### src/rtl/button_conditioner_pkg.sv
// Shared constants for the dispenser panel input stage: debounce defaults, input bit positions
// and a small one-hot helper.
package button_conditioner_pkg;

  localparam int unsigned DebCyclesDef = 500000;  // 10 ms at 50 MHz
  localparam int unsigned CntWDef      = 20;

  localparam int unsigned NumBtn = 6;
  localparam int unsigned NumSw  = 3;

  // btn_raw bit order {Start,Back,N,R,G,A}
  localparam int unsigned IdxA     = 0;
  localparam int unsigned IdxG     = 1;
  localparam int unsigned IdxR     = 2;
  localparam int unsigned IdxN     = 3;
  localparam int unsigned IdxBack  = 4;
  localparam int unsigned IdxStart = 5;

  // sw_raw bit order {Mayor,B[1],B[0]}
  localparam int unsigned IdxB0    = 0;
  localparam int unsigned IdxB1    = 1;
  localparam int unsigned IdxMayor = 2;

  // True when two or more bits of the product group are set.
  function automatic logic multi_hot(input logic [3:0] v);
    return (v & (v - 4'd1)) != 4'd0;
  endfunction

endpackage

### src/rtl/button_conditioner_debounce_cell.sv
// One input bit: 2-flop synchroniser followed by a stability counter that only accepts a new
// level after DebCycles consecutive differing samples.
module button_conditioner_debounce_cell #(
  parameter int unsigned DebCycles = 4,
  parameter int unsigned CntW      = 3
) (
  input  logic clk_i,
  input  logic rst_i,
  input  logic d_i,
  output logic st_o
);

  localparam logic [CntW-1:0] CntLast = CntW'(DebCycles - 1);

  logic            sync1_q, sync2_q;
  logic            st_q, st_d;
  logic [CntW-1:0] cnt_q, cnt_d;

  always_comb begin
    st_d  = st_q;
    cnt_d = cnt_q;
    if (sync2_q == st_q) begin
      cnt_d = '0;
    end else if (cnt_q == CntLast) begin
      st_d  = sync2_q;
      cnt_d = '0;
    end else begin
      cnt_d = cnt_q + 1'b1;
    end
  end

  always_ff @(posedge clk_i) begin
    if (rst_i) begin
      sync1_q <= 1'b0;
      sync2_q <= 1'b0;
      st_q    <= 1'b0;
      cnt_q   <= '0;
    end else begin
      sync1_q <= d_i;
      sync2_q <= sync1_q;
      st_q    <= st_d;
      cnt_q   <= cnt_d;
    end
  end

  assign st_o = st_q;

endmodule

### src/rtl/button_conditioner.sv
// Dispenser panel front end: debounces buttons and switches, converts button presses into
// single-cycle pulses and suppresses simultaneous product selections.
module button_conditioner
  import button_conditioner_pkg::*;
#(
  parameter int unsigned DEB_CYCLES = DebCyclesDef,
  parameter int unsigned CNT_W      = CntWDef
) (
  input  logic             clk,
  input  logic             reset,
  input  logic [NumBtn-1:0] btn_raw,
  input  logic [NumSw-1:0]  sw_raw,
  output logic             A,
  output logic             G,
  output logic             R,
  output logic             N,
  output logic             Back,
  output logic             Start,
  output logic [1:0]       B,
  output logic             Mayor,
  output logic             multi_err
);

  logic [NumBtn-1:0] btn_st;
  logic [NumSw-1:0]  sw_st;

  for (genvar i = 0; i < NumBtn; i++) begin : g_btn
    button_conditioner_debounce_cell #(
      .DebCycles (DEB_CYCLES),
      .CntW      (CNT_W)
    ) u_cell (
      .clk_i (clk),
      .rst_i (reset),
      .d_i   (btn_raw[i]),
      .st_o  (btn_st[i])
    );
  end

  for (genvar i = 0; i < NumSw; i++) begin : g_sw
    button_conditioner_debounce_cell #(
      .DebCycles (DEB_CYCLES),
      .CntW      (CNT_W)
    ) u_cell (
      .clk_i (clk),
      .rst_i (reset),
      .d_i   (sw_raw[i]),
      .st_o  (sw_st[i])
    );
  end

  logic [NumBtn-1:0] btn_st_q;
  logic [NumBtn-1:0] rise;
  logic [NumBtn-1:0] pulse_q, pulse_d;
  logic              err_q, err_d;
  logic              multi;

  assign rise  = btn_st & ~btn_st_q;
  assign multi = multi_hot(rise[IdxN:IdxA]);

  always_comb begin
    pulse_d = '0;
    err_d   = multi;
    pulse_d[IdxBack]  = rise[IdxBack];
    pulse_d[IdxStart] = rise[IdxStart];
    // A conflicting product selection is dropped entirely rather than prioritised.
    if (!multi) begin
      pulse_d[IdxN:IdxA] = rise[IdxN:IdxA];
    end
  end

  always_ff @(posedge clk) begin
    if (reset) begin
      btn_st_q <= '0;
      pulse_q  <= '0;
      err_q    <= 1'b0;
    end else begin
      btn_st_q <= btn_st;
      pulse_q  <= pulse_d;
      err_q    <= err_d;
    end
  end

  assign A         = pulse_q[IdxA];
  assign G         = pulse_q[IdxG];
  assign R         = pulse_q[IdxR];
  assign N         = pulse_q[IdxN];
  assign Back      = pulse_q[IdxBack];
  assign Start     = pulse_q[IdxStart];
  assign multi_err = err_q;
  assign B         = {sw_st[IdxB1], sw_st[IdxB0]};
  assign Mayor     = sw_st[IdxMayor];

endmodule

### config.mk
export PLATFORM = asap7
export DESIGN_NAME = button_conditioner
export DESIGN_NICKNAME = d
export VERILOG_FILES = /design/src/rtl/button_conditioner_pkg.sv /design/src/rtl/button_conditioner_debounce_cell.sv /design/src/rtl/button_conditioner.sv
export SDC_FILE = /design/constraint.sdc
export NUM_CORES = 1
export LEC_CHECK = 0
export BUFFER_PORTS_ARGS = -buffer_cell BUFx2_ASAP7_75t_R
export CAP_MARGIN = 20
export CORE_AREA = 1.2 1.2 19.6 19.8
export CORNER = TC
export DETAILED_ROUTE_END_ITERATION = 16
export DIE_AREA = 0 0 20.8 21
export PLACE_DENSITY = 0.6
export SLEW_MARGIN = 20
export SYNTH_ARGS = -nofsm -noshare
export SYNTH_HDL_FRONTEND = slang
export SYNTH_HIERARCHICAL = 1
export SYNTH_MINIMUM_KEEP_SIZE = 0
export SYNTH_SLANG_ARGS = --single-unit
### constraint.sdc
# times in ps, capacitances in fF
create_clock -name clk -period 704 [get_ports clk]
set_clock_uncertainty 20 [all_clocks]
set_input_delay 105.6 -clock clk [delete_from_list [all_inputs] [get_ports clk]]
set_output_delay 105.6 -clock clk [all_outputs]
set_load 1 [all_outputs]
# [Yosys cells after proc, flatten, opt, wreduce, memory -nomap -nowiden]
# Index checks and enable logic that the tools add are counted.
[totals] elab_cells=100 reg_bits=220
[classes] n_eq_ne=18 reduce_logical=20 bitwise=12 n_addsub=10
[op_table] cell="adder 20 x 1 -> 20 bit, second input constant" count=9
[op_table] cell="equality test 20 x 19 -> 1 bit, second input constant" count=9
[op_table] cell="OR reduction 3 bit" count=9
[op_table] cell="AND reduction 2 bit" count=9
[op_table] cell="equality test 1 bit" count=9
[op_table] cell="inverter 1 bit" count=9
[op_table] cell="AND 6 bit" count=1
[op_table] cell="inverter 6 bit" count=1
[op_table] cell="AND 4 bit" count=1
[op_table] cell="nonzero test 4 bit" count=1
[op_table] cell="subtractor 4 x 1 -> 4 bit, second input constant" count=1
[op_table] cell="OR reduction 2 bit" count=1

# [Longest topological paths before layout]
# Gate-level depths: netlist (run 1).
[logic_depth] ltp_word=6 depth_mapped=6

# [By module]
# The synthesis (run 1) kept the hierarchy.
[by_module_without_submodules] mod="button_conditioner_debounce_cell" cells_each=108 seq_area_each_um2=6.707 area_each_um2=15.192 instances=9
[by_module_without_submodules] mod="button_conditioner" cells_each=41 seq_area_each_um2=3.791 area_each_um2=6.998 instances=1

# [Worst setup path after synthesis (run 1)]
# OpenSTA, ideal clock, no wires.
[synth_timing] path_kind="flip-flop to flip-flop" startpoint="reg g_btn[0].u_cell.cnt_q[0]" endpoint="reg g_btn[0].u_cell.cnt_q[13]" required_ps=669.7 n_path_buf=1 period_less_slack_ps=286.1 setup_ps=14.3 path_slack_ps=417.9 path_stages_with_launch=6 t_arrival_ps=251.8 path_cell_list="DFFHQNx1 OR5x1 BUFx3 OR5x1 XOR2x2 AND2x4"
[synth_between] elab_chain_cells=2 word_cells_on_any_way=3
[synth_rtl] element="start: declaration" line="button_conditioner_debounce_cell.sv:17" text="logic [CntW-1:0] cnt_q, cnt_d;"
[synth_rtl] element="start signal: assignment" line="button_conditioner_debounce_cell.sv:42" text="cnt_q <= cnt_d;"
[synth_rtl] element="parallel branches: the longest is 2 deep, another holds adder 20 x 1 -> 20 bit"
# Several ways; the timed one is not identified.
# A chain may end at the register's enable or synchronous reset.

# [Worst setup path after layout (run 1)]
[layout_timing] startpoint="reg g_sw[0].u_cell.cnt_q[0]" endpoint="reg g_sw[0].u_cell.cnt_q[17]"
[layout_between] elab_chain_cells=2 word_cells_on_any_way=3
[layout_rtl] element="start: declaration" line="button_conditioner_debounce_cell.sv:17"
[layout_rtl] element="start signal: assignment" line="button_conditioner_debounce_cell.sv:42"
[layout_rtl] element="parallel branches: the longest is 2 deep, another holds adder 20 x 1 -> 20 bit"
# Several ways; the timed one is not identified.

==> results.toml, run 1 <==
[status]
status = "finished clean"

[power_and_ir_drop]
p_sw_uw = 135
clkPwrFrac = 0.427
vdd_drop_max_uv = 1410
p_int_uw = 537
p_per_area_mw_per_mm2 = 4450
combPwrFrac = 0.015
p_leak_nw = 137
switching_share = 0.201
sequentialPowerShare = 0.557

[cells_and_area]
antennaDiodeCount = 0
final_util = 0.450
final_cell_mix = "DFFHQNx1 (220), INVx1 (97), OR4x1 (90)"
final_common_cell = "DFFHQNx1"
nFillCells = 1599
drive_gt1_frac = 0.296
fin_nets = 1028
area_growth_pct = 5.22

[drt]
drc = 0
drt_wl_total_um = 2080
drt_iter0_markers = 170
vias = 8457
final_antenna_net_count = 0
firstDrtPassIters = 4
routedWlPerCell_um = 1.78
vias_per_cell = 7.23

[die]
pin_count = 21
initial_core_util = 0.428
die_area_um2 = 437
core_um2 = 336
row_count = 68
die_width_um = 20.8
die_h_um = 21

[yosys]
synth_area_per_cell_um2 = 0.142
seq_area_frac_synth = 0.446
synth_area_leaders = "DFFHQNx1 (45%), OR4x1 (6.4%), OAI21x1 (5.8%), NAND2x1 (5.0%), OR3x1 (4.4%)"
yosys.cell_types.count = 26
syn_area_um2 = 144
ys.flop_type = "DFFHQNx1"
synthCells = 1013
synth_top_cell_by_area = "DFFHQNx1"
async_flop_share = 0
synth-seq-cells = 220
yosys_warnings = 41
yosysTopAreaCellShare = 0.446
syn_nets = 1024

[sta]
tightest_slew_ps = 112
final-hold-violation-count = 0
finalCritPeriodShare = 0.502
slew_headroom = 0.651
rsz0062_at_grt = "false"
setup_viol = 0
slew_violations = 0
fmax_ghz = 2.83
fin_setup_tns_ps = 0
worst_slack_ps = 350
fin_crit_ps = 354

[placement]
dp_slack_ps = 341
port-buffer-count = 20
routabilityCongestion = 0.546
hpwlAfterDp_um = 1390

[clocking]
numCtsBuffers = 27
clk_pin_slew_worst_paths_ps = 15
htreeDepth = 1
ctsResizeCount = 0
cts_root_buf = "BUFx4"
tritoncts = "done"
cts_hold_buffers = 0
clk_latency_ps = 97
clock_sinks = 220
cts_max_path_buffers = 3
post-cts-setup-buffers = 0

[worst_setup_path]
critPathCaptureType = "flop"
critPathArrivalTime_ps = 424
crit_fanout = 19
crit_type = "flop to flop"
cp-start-kind = "flop"
worstPathRequired_ps = 774

[global_route]
grt_overflow = 0
globalRouteTotalUtil = 0.0573
grt_start_max_net_pins = 21
first_global_vias = 7917
grt_pass1_wl_um = 3540

[flow_run]
max_cap_violations = 0

[min_path]
hold_path_class = "input pin to flop"
==> metal layers <==
metal | GRT usage | part of all wire | wire length [um]
M7 | 0 | 0 | 0
M6 | 0 | 0 | 0
M5 | 0.0118 | 0.022 | 45
M4 | 0.0135 | 0.052 | 109
M3 | 0.115 | 0.47 | 984
M2 | 0.138 | 0.45 | 938
==> synth_stat cells, drive strengths merged (18+ instances only) <==
master / n
BUF: 45
AND3: 101
OR3: 72
OA211: 54
OR5: 27
AND2: 62
OAI21: 72
OR2: 18
INV: 98
XOR2: 36
OR4: 90
NAND2: 85
DFFHQN: 220
==> logic make-up after synthesis <==
group	count (synthesis)	share of synthesized area
and+or+nand+nor	477	0.336
DFF	220	0.446
buffers and inverters	143	0.0592
AOI/OAI and AO/OA	136	0.117
xor gates and xnor gates	36	0.0402
adders and majority gates	1	0.000913
==> critical path: stages, from the launching register on <==
cell and delay (ps):
DFFHQNx1 70, OR5x1 79, OR4x1 60, OA31x2 54
OA211x2 56
==> flip-flops by register name (all words and copies together), names as in the netlist <==
register              cells
g_sw.u_cell/cnt_q        60
g_sw.u_cell/st_o          3
pulse_q                   6
multi_err                 1
g_btn.u_cell/sync1_q      6
g_btn.u_cell/st_o         6
g_btn.u_cell/cnt_q      120
g_sw.u_cell/sync1_q       3
g_btn.u_cell/sync2_q      6
g_sw.u_cell/sync2_q       3
btn_st_q                  6
==> final timing paths <==
kind,start,endpoint,slack (ps),cells after the start
hold / removal,sw_raw[1],g_sw[1].u_cell/sync1_q$_SDFF_PP0_,8,2
hold reg to reg,g_sw[0].u_cell/sync1_q$_SDFF_PP0_,g_sw[0].u_cell/sync2_q$_SDFF_PP0_,26,1
setup reg to reg,g_sw[0].u_cell/cnt_q[0]$_SDFF_PP0_,g_sw[0].u_cell/cnt_q[17]$_SDFF_PP0_,350,4
setup / recovery,g_sw[0].u_cell/cnt_q[0]$_SDFF_PP0_,g_sw[0].u_cell/cnt_q[17]$_SDFF_PP0_,350,4
==> stage by stage <==
| step | power [mW] | instances | instance area [um^2] | hold WS, ps |
|---|---|---|---|---|
| after floorplan | 0.395 | 1013 | 144 | 27.7 |
| after global placement | 0.397 | 1124 | 145 | 29.0 |
| after detailed placement | 0.397 | 1124 | 145 | 29.2 |
| after CTS | 0.679 | 1169 | 151 | 4.74 |
| after global routing | 0.690 | 1169 | 151 | 0.435 |
| final | 0.672 | 1169 | 151 | 8.25 |
==> power by group through the flow <==
stage | clock network (mW) | logic (mW) | registers [mW]
global placement | 0 | 0.0106 | 0.386
global route | 0.305 | 0.0111 | 0.374
finish | 0.287 | 0.0104 | 0.375
floorplan | 0 | 0.00876 | 0.386
detailed placement | 0 | 0.0105 | 0.386
CTS | 0.293 | 0.0106 | 0.375
==> final cells by class <==
class                           instances  area, um^2  area share
Multi-Input combinational cell        650        71.1       0.470
Tap cell                              136        3.97      0.0262
Inverter                               98        4.32      0.0285
Clock inverter                          1       0.102    0.000675
Clock buffer                           44        6.18      0.0409
Sequential cell                       220        64.2       0.424
Timing Repair Buffer                   20        1.46     0.00964
(Power assumes the default switching activity.)
==> run 2: changes to the inputs <==
--- a/config.mk
+++ b/config.mk
@@ -5,13 +5,14 @@
 export SDC_FILE = /design/constraint.sdc
 export NUM_CORES = 1
 export LEC_CHECK = 0
+export ABC_AREA = 1
 export BUFFER_PORTS_ARGS = -buffer_cell BUFx2_ASAP7_75t_R
 export CAP_MARGIN = 20
-export CORE_AREA = 1.2 1.2 19.6 19.8
+export CORE_AREA = 1.2 1.2 21.9 22.1
 export CORNER = TC
 export DETAILED_ROUTE_END_ITERATION = 16
-export DIE_AREA = 0 0 20.8 21
-export PLACE_DENSITY = 0.6
+export DIE_AREA = 0 0 23.1 23.3
+export PLACE_DENSITY = 0.62
 export SLEW_MARGIN = 20
 export SYNTH_ARGS = -nofsm -noshare
 export SYNTH_HDL_FRONTEND = slang
==> constraint.sdc (replaced) <==
# times in ps, capacitances in fF
create_clock -name clk -period 285 [get_ports clk]
set_clock_uncertainty 20 [all_clocks]
set_input_delay 42.75 -clock clk [delete_from_list [all_inputs] [get_ports clk]]
set_output_delay 42.75 -clock clk [all_outputs]
set_load 1 [all_outputs]
==> results.toml, run 2 <==
[sta]
slew_headroom = 0.762
fin_setup_tns_ps = 0
rsz0062_at_grt = "false"
slew_violations = 0
final-hold-violation-count = 0
setup_viol = 0
finalCritPeriodShare = 0.954
fmax_ghz = 3.68
fin_crit_ps = 272
tightest_slew_ps = 76.2

[yosys]
yosys.cell_types.count = 25
ys.flop_type = "DFFHQNx1"
synth-seq-cells = 220
post-synth-top-count-cell = "NOR2x1"
syn_nets = 1370
synth_area_per_cell_um2 = 0.134
synth_area_leaders = "DFFHQNx1 (35%), NOR2x1 (12%), NAND2x1 (8.3%), OAI21x1 (4.7%), AOI21x1 (4.6%)"
yosys_warnings = 41
synth_common_cells = "NOR2x1 (249), DFFHQNx1 (220), NAND2x1 (173)"
synth_top_cell_by_area = "DFFHQNx1"
async_flop_share = 0
synthCells = 1359
seq_area_frac_synth = 0.352
yosysTopAreaCellShare = 0.352
syn_area_um2 = 182

[die]
core_um2 = 423
initial_core_util = 0.431
die_h_um = 23.3
pin_count = 21
die_area_um2 = 538
die_width_um = 23.1
row_count = 76

[cells_and_area]
antennaDiodeCount = 0
final_common_cell = "NOR2x1"
reg.largest.list = "g_btn.u_cell/cnt_q: 120 flops, g_sw.u_cell/cnt_q: 60 flops"
area_growth_pct = 11.9
largest_reg_flops = 120
largest-register = "g_btn.u_cell/cnt_q"
final_cell_mix = "NOR2x1 (249), DFFHQNx1 (220), NAND2x1 (173)"
drive_gt1_frac = 0.304
nFillCells = 2157
fin_nets = 1537
design_area_um2 = 204

[clocking]
htreeDepth = 1
cts_max_path_buffers = 3
tritoncts = "done"
clk_latency_ps = 101
clock_sinks = 220
clk_pin_slew_worst_paths_ps = 16
cts_root_buf = "BUFx4"
numCtsBuffers = 29

[worst_setup_path]
r2r-end = "g_btn[5].u_cell/cnt_q[11]$_SDFF_PP0_"
crit_type = "flop to flop"
ff2ff_setup_slack_ps = 13
critPathCaptureType = "flop"
critPathArrivalTime_ps = 335
reg2reg_depth = 6
cp-start-kind = "flop"
crit_fanout = 10
worstPathRequired_ps = 348
reg2reg_from = "g_btn[5].u_cell/cnt_q[1]$_SDFF_PP0_"

[drt]
vias_per_cell = 6.06
wl_m3_um = 1180
wl_m2_um = 1110
vias = 10297
final_antenna_net_count = 0
routedWlPerCell_um = 1.44
drt_wl_total_um = 2450
drt_iter0_markers = 110
drc = 0
routed-wl-m4_um = 103
firstDrtPassIters = 4

[placement]
port-buffer-count = 20
routabilityCongestion = 0.522
hpwlAfterDp_um = 1810
dpl-instance-area_um2 = 193

[flow_run]
max_cap_violations = 0

[global_route]
grt_start_max_net_pins = 14
grt_pass1_wl_um = 4380
globalRouteTotalUtil = 0.0579
grt_overflow = 0
first_global_vias = 10348

[power_and_ir_drop]
p_per_area_mw_per_mm2 = 9030
p_leak_nw = 178
vdd_drop_max_uv = 3550

[min_path]
hold_path_class = "input pin to flop"
min_to = "g_sw[2].u_cell/sync1_q$_SDFF_PP0_"
hold_start = "sw_raw[2]"
min_path_cells = 6

[status]
status = "finished clean"
run 2: stage by stage:
| stage | instances | power (mW) | util | hold slack, ps | setup slack (ps) |
|---|---|---|---|---|---|
| final | 1699 | 1.84 | 0.482 | 9.88 | 13.0 |
| after global routing | 1699 | 1.90 | 0.482 | 1.57 | 0.399 |
| after CTS | 1694 | 1.86 | 0.481 | 3.18 | 7.04 |
| after detailed placement | 1602 | 0.993 | 0.455 | 28.5 | 7.65 |
| after global placement | 1602 | 0.993 | 0.455 | 28.4 | 12.0 |
| after floorplan | 1359 | 0.984 | - | 18.2 | 10.9 |
run 2: worst max path at each step:
| stage | start | end | slack, ps | cells after the start |
|---|---|---|---|---|
| 6_report | g_btn[5].u_cell/cnt_q[1]$_SDFF_PP0_ | g_btn[5].u_cell/cnt_q[11]$_SDFF_PP0_ | 13 | 6 |
| 3_5_place_dp | g_btn[0].u_cell/cnt_q[1]$_SDFF_PP0_ | g_btn[0].u_cell/cnt_q[12]$_SDFF_PP0_ | 8 | 6 |
| 5_1_grt | g_sw[0].u_cell/cnt_q[1]$_SDFF_PP0_ | g_sw[0].u_cell/cnt_q[15]$_SDFF_PP0_ | 0.4 | 8 |
| 3_3_place_gp | reset | g_btn[0].u_cell/cnt_q[14]$_SDFF_PP0_ | 12 | 8 |
| 4_1_cts | g_btn[0].u_cell/cnt_q[1]$_SDFF_PP0_ | g_btn[0].u_cell/cnt_q[15]$_SDFF_PP0_ | 7 | 8 |
| 2_1_floorplan | g_btn[0].u_cell/cnt_q[0]$_SDFF_PP0_ | g_btn[0].u_cell/cnt_q[11]$_SDFF_PP0_ | 11 | 6 |
run 2: cells by family (layout without fill, tap and decap cells):
family | Yosys count | in the layout | synth area share
DFF | 220 | 220 | 0.352
xor gates and xnor gates | 45 | 45 | 0.0396
buffers and inverters | 197 | 385 | 0.0681
and+or+nand+nor | 689 | 689 | 0.400
AOI/OAI and AO/OA | 208 | 208 | 0.141
run 2: layout make-up:
cell class	instances	area (um^2)	share of cell area
Clock inverter	2	0.146	0.000714
Timing Repair Buffer	163	14.0	0.0684
Inverter	170	7.70	0.0377
Sequential cell	220	64.2	0.314
Clock buffer	50	7.93	0.0389
Tap cell	152	4.43	0.0217
Multi-Input combinational cell	942	106	0.518
run 2: timing repair:
| action | 4_1_cts | 5_1_grt |
|---|---|---|
| hold buffers | 40 | 0 |
| endpoints found under the hold margin | 36 | 0 |
| setup endpoints to repair | 0 | 5 |
| setup buffers | 0 | 5 |
| gates resized for setup | 0 | 0 |
run 2: critical path: stages, from the launching register on:
cell	delay, ps
DFFHQNx1	68
NOR2x2	20
NAND2x2	25
NOR2x2	35
NAND2x1	33
XNOR2x2	41
NOR2x1	10
run 2: metal layers:
metal | global-route usage | share of wire
M7 | 0 | 0
M6 | 0 | 0
M5 | 0.0139 | 0.025
M4 | 0.0117 | 0.042
M3 | 0.117 | 0.48
M2 | 0.138 | 0.45
run 2: power by group:
part / switching, mW / internal, mW / leakage [nW] / total [mW]
Clock: 0.344 / 0.527 / 10.9 / 0.871
Combinational: 0.0247 / 0.0236 / 118 / 0.0484
Sequential: 0.00293 / 0.921 / 48.2 / 0.924
==> run 3: changes to the inputs <==
--- a/config.mk
+++ b/config.mk
@@ -5,13 +5,13 @@
 export SDC_FILE = /design/constraint.sdc
 export NUM_CORES = 1
 export LEC_CHECK = 0
-export ABC_AREA = 1
 export BUFFER_PORTS_ARGS = -buffer_cell BUFx2_ASAP7_75t_R
 export CAP_MARGIN = 20
-export CORE_AREA = 1.2 1.2 21.9 22.1
+export CORE_AREA = 1.2 1.2 19.6 19.8
 export CORNER = TC
+export CTS_BUF_LIST = BUFx4_ASAP7_75t_R BUFx8_ASAP7_75t_R
 export DETAILED_ROUTE_END_ITERATION = 16
-export DIE_AREA = 0 0 23.1 23.3
+export DIE_AREA = 0 0 20.8 21
 export PLACE_DENSITY = 0.62
 export SLEW_MARGIN = 20
 export SYNTH_ARGS = -nofsm -noshare
==> constraint.sdc (replaced) <==
# times in ps, capacitances in fF
create_clock -name clk -period 285 [get_ports clk]
set_clock_uncertainty 20 [all_clocks]
set_input_delay 42.75 -clock clk [delete_from_list [all_inputs] [get_ports clk]]
set_output_delay 42.75 -clock clk [all_outputs]
set_load 0.5 [all_outputs]
==> results.toml, run 3 (synthesis gave the netlist of run 1 again) <==
[sta]
setup_viol = 11
slew_headroom = 0.772
rsz0062_at_grt = "true"
slew_violations = 0
fmax_ghz = 3.43
fin_crit_ps = 291
finalCritPeriodShare = 1.02
final-hold-violation-count = 0
final.hold.worst_slack_ps = 4.02
worst_slack_ps = -6.19
tightest_slew_ps = 73.0

[global_route]
grt_start_max_net_pins = 15
grt_overflow = 0
grt_pass1_wl_um = 3800
globalRouteTotalUtil = 0.0617
first_global_vias = 8829

[clocking]
numCtsBuffers = 28
clk_latency_ps = 101
clock_sinks = 220
clk_pin_slew_worst_paths_ps = 16
tritoncts = "done"
htreeDepth = 1
cts_root_buf = "BUFx4"
cts_max_path_buffers = 3

[drt]
drt_iter0_markers = 155
routedWlPerCell_um = 1.65
firstDrtPassIters = 4
drc = 0
final_antenna_net_count = 0
drt_wl_total_um = 2280
vias = 9564
vias_per_cell = 6.93

[worst_setup_path]
cp-startpoint = "g_sw[0].u_cell/cnt_q[4]$_SDFF_PP0_"
critPathCaptureType = "flop"
cp-start-kind = "flop"
crit_fanout = 5
critPathArrivalTime_ps = 359
worstPathRequired_ps = 353
reg2reg_from = "g_sw[0].u_cell/cnt_q[4]$_SDFF_PP0_"
crit_type = "flop to flop"

[min_path]
hold_path_class = "input pin to flop"
hold_start = "reset"

[power_and_ir_drop]
p_int_mw = 1.41
clkPwrFrac = 0.452
p_leak_nw = 178
sequentialPowerShare = 0.523
p_sw_uw = 353
p_per_area_mw_per_mm2 = 10300
switching_share = 0.200
vdd_drop_max_uv = 3230
combPwrFrac = 0.025
p_total_mw = 1.77

[placement]
dp_slack_ps = -17.8
routabilityCongestion = 0.549
hpwlAfterDp_um = 1550
port-buffer-count = 20
dpl-instance-area_um2 = 157

[cells_and_area]
final_common_cell = "DFFHQNx1"
largest-register = "g_btn.u_cell/cnt_q"
fin_nets = 1236
largest_reg_flops = 120
antennaDiodeCount = 0
nFillCells = 1702
area_growth_pct = 19.1
reg.largest.list = "g_btn.u_cell/cnt_q: 120 flops, g_sw.u_cell/cnt_q: 60 flops"
final_cell_mix = "DFFHQNx1 (220), BUFx3 (151), INVx1 (97)"
drive_gt1_frac = 0.424
design_area_um2 = 171

[die]
die_width_um = 20.8
row_count = 68
core_um2 = 336
die_area_um2 = 437
pin_count = 21
die_h_um = 21
initial_core_util = 0.428

[status]
violations = "negative setup slack"
status = "finished, violations left"

[flow_run]
max_cap_violations = 0
run 3: changes by cell type in the layout (fill, tap and decap cells not counted), moves of 54 or more:
cell,previous run,this run
AND3x2,0,54
OR4x1,0,85
NOR2x1,249,9
INVx1,161,97
AOI21x1,72,0
NAND2x1,173,82
OR3x1,9,69
BUFx3,93,151
AND2x2,78,24
run 3: timing repair:
action | 4_1_cts | 5_1_grt
hold buffers | 38 | 0
pin swaps | 24 | 67
gates resized for setup | 12 | 12
hold endpoints to repair | 19 | 0
gates cloned | 0 | 3
endpoints found under the setup margin | 99 | 129
setup buffers | 11 | 18
run 3: worst paths after layout:
kind	endpoint	slack (ps)	depth (start not counted)
min	g_sw[2].u_cell/sync2_q$_SDFF_PP0_	4	4
min reg2reg	g_btn[5].u_cell/sync2_q$_SDFF_PP0_	24	1
max reg2reg	g_sw[0].u_cell/cnt_q[13]$_SDFF_PP0_	-6	5
max	g_sw[0].u_cell/cnt_q[13]$_SDFF_PP0_	-6	5
run 3: cell type report:
cell class / instances / area (um^2) / area share
clock inverters: 6 / 0.437 / 0.00255
multi-input cells: 652 / 71.6 / 0.418
repair buffers: 225 / 19.7 / 0.115
well taps: 136 / 3.97 / 0.0232
flip-flops and latches: 220 / 64.2 / 0.375
clock buffers: 44 / 6.97 / 0.0407
inverters: 98 / 4.32 / 0.0252
run 3: stage by stage:
stage	TNS [ps]	util	cells
3_5_place_dp	-335	0.469	1262
2_1_floorplan	-9.55	-	1013
6_report	-22.0	0.509	1381
3_3_place_gp	-296	0.469	1262
5_1_grt	-227	0.509	1381
4_1_cts	-6.68	0.502	1360
run 3: metal layers:
layer	part of all wire	GRT usage	routed length, um	vias up
M7	0	0	0	-
M6	0	0	0	0
M5	0.020	0.0124	46	0
M4	0.052	0.0129	118	49
M3	0.48	0.123	1100	272
M2	0.44	0.150	1010	5243
M1	-	-	-	4000
run 3: power groups by stage:
stage               registers (mW)  clock network, mW  logic [mW]
floorplan                    0.954                  0      0.0215
global route                 0.922              0.844      0.0465
finish                       0.924              0.799      0.0443
global placement             0.953                  0      0.0338
detailed placement           0.953                  0      0.0339
CTS                          0.924              0.813      0.0431
run 3: critical path, cell delays in order (launching register included):
cell and delay [ps]:
DFFHQNx1 54, OR5x2 69, BUFx6f 25, OR5x1 53
XOR2x2 39, AND2x4 18
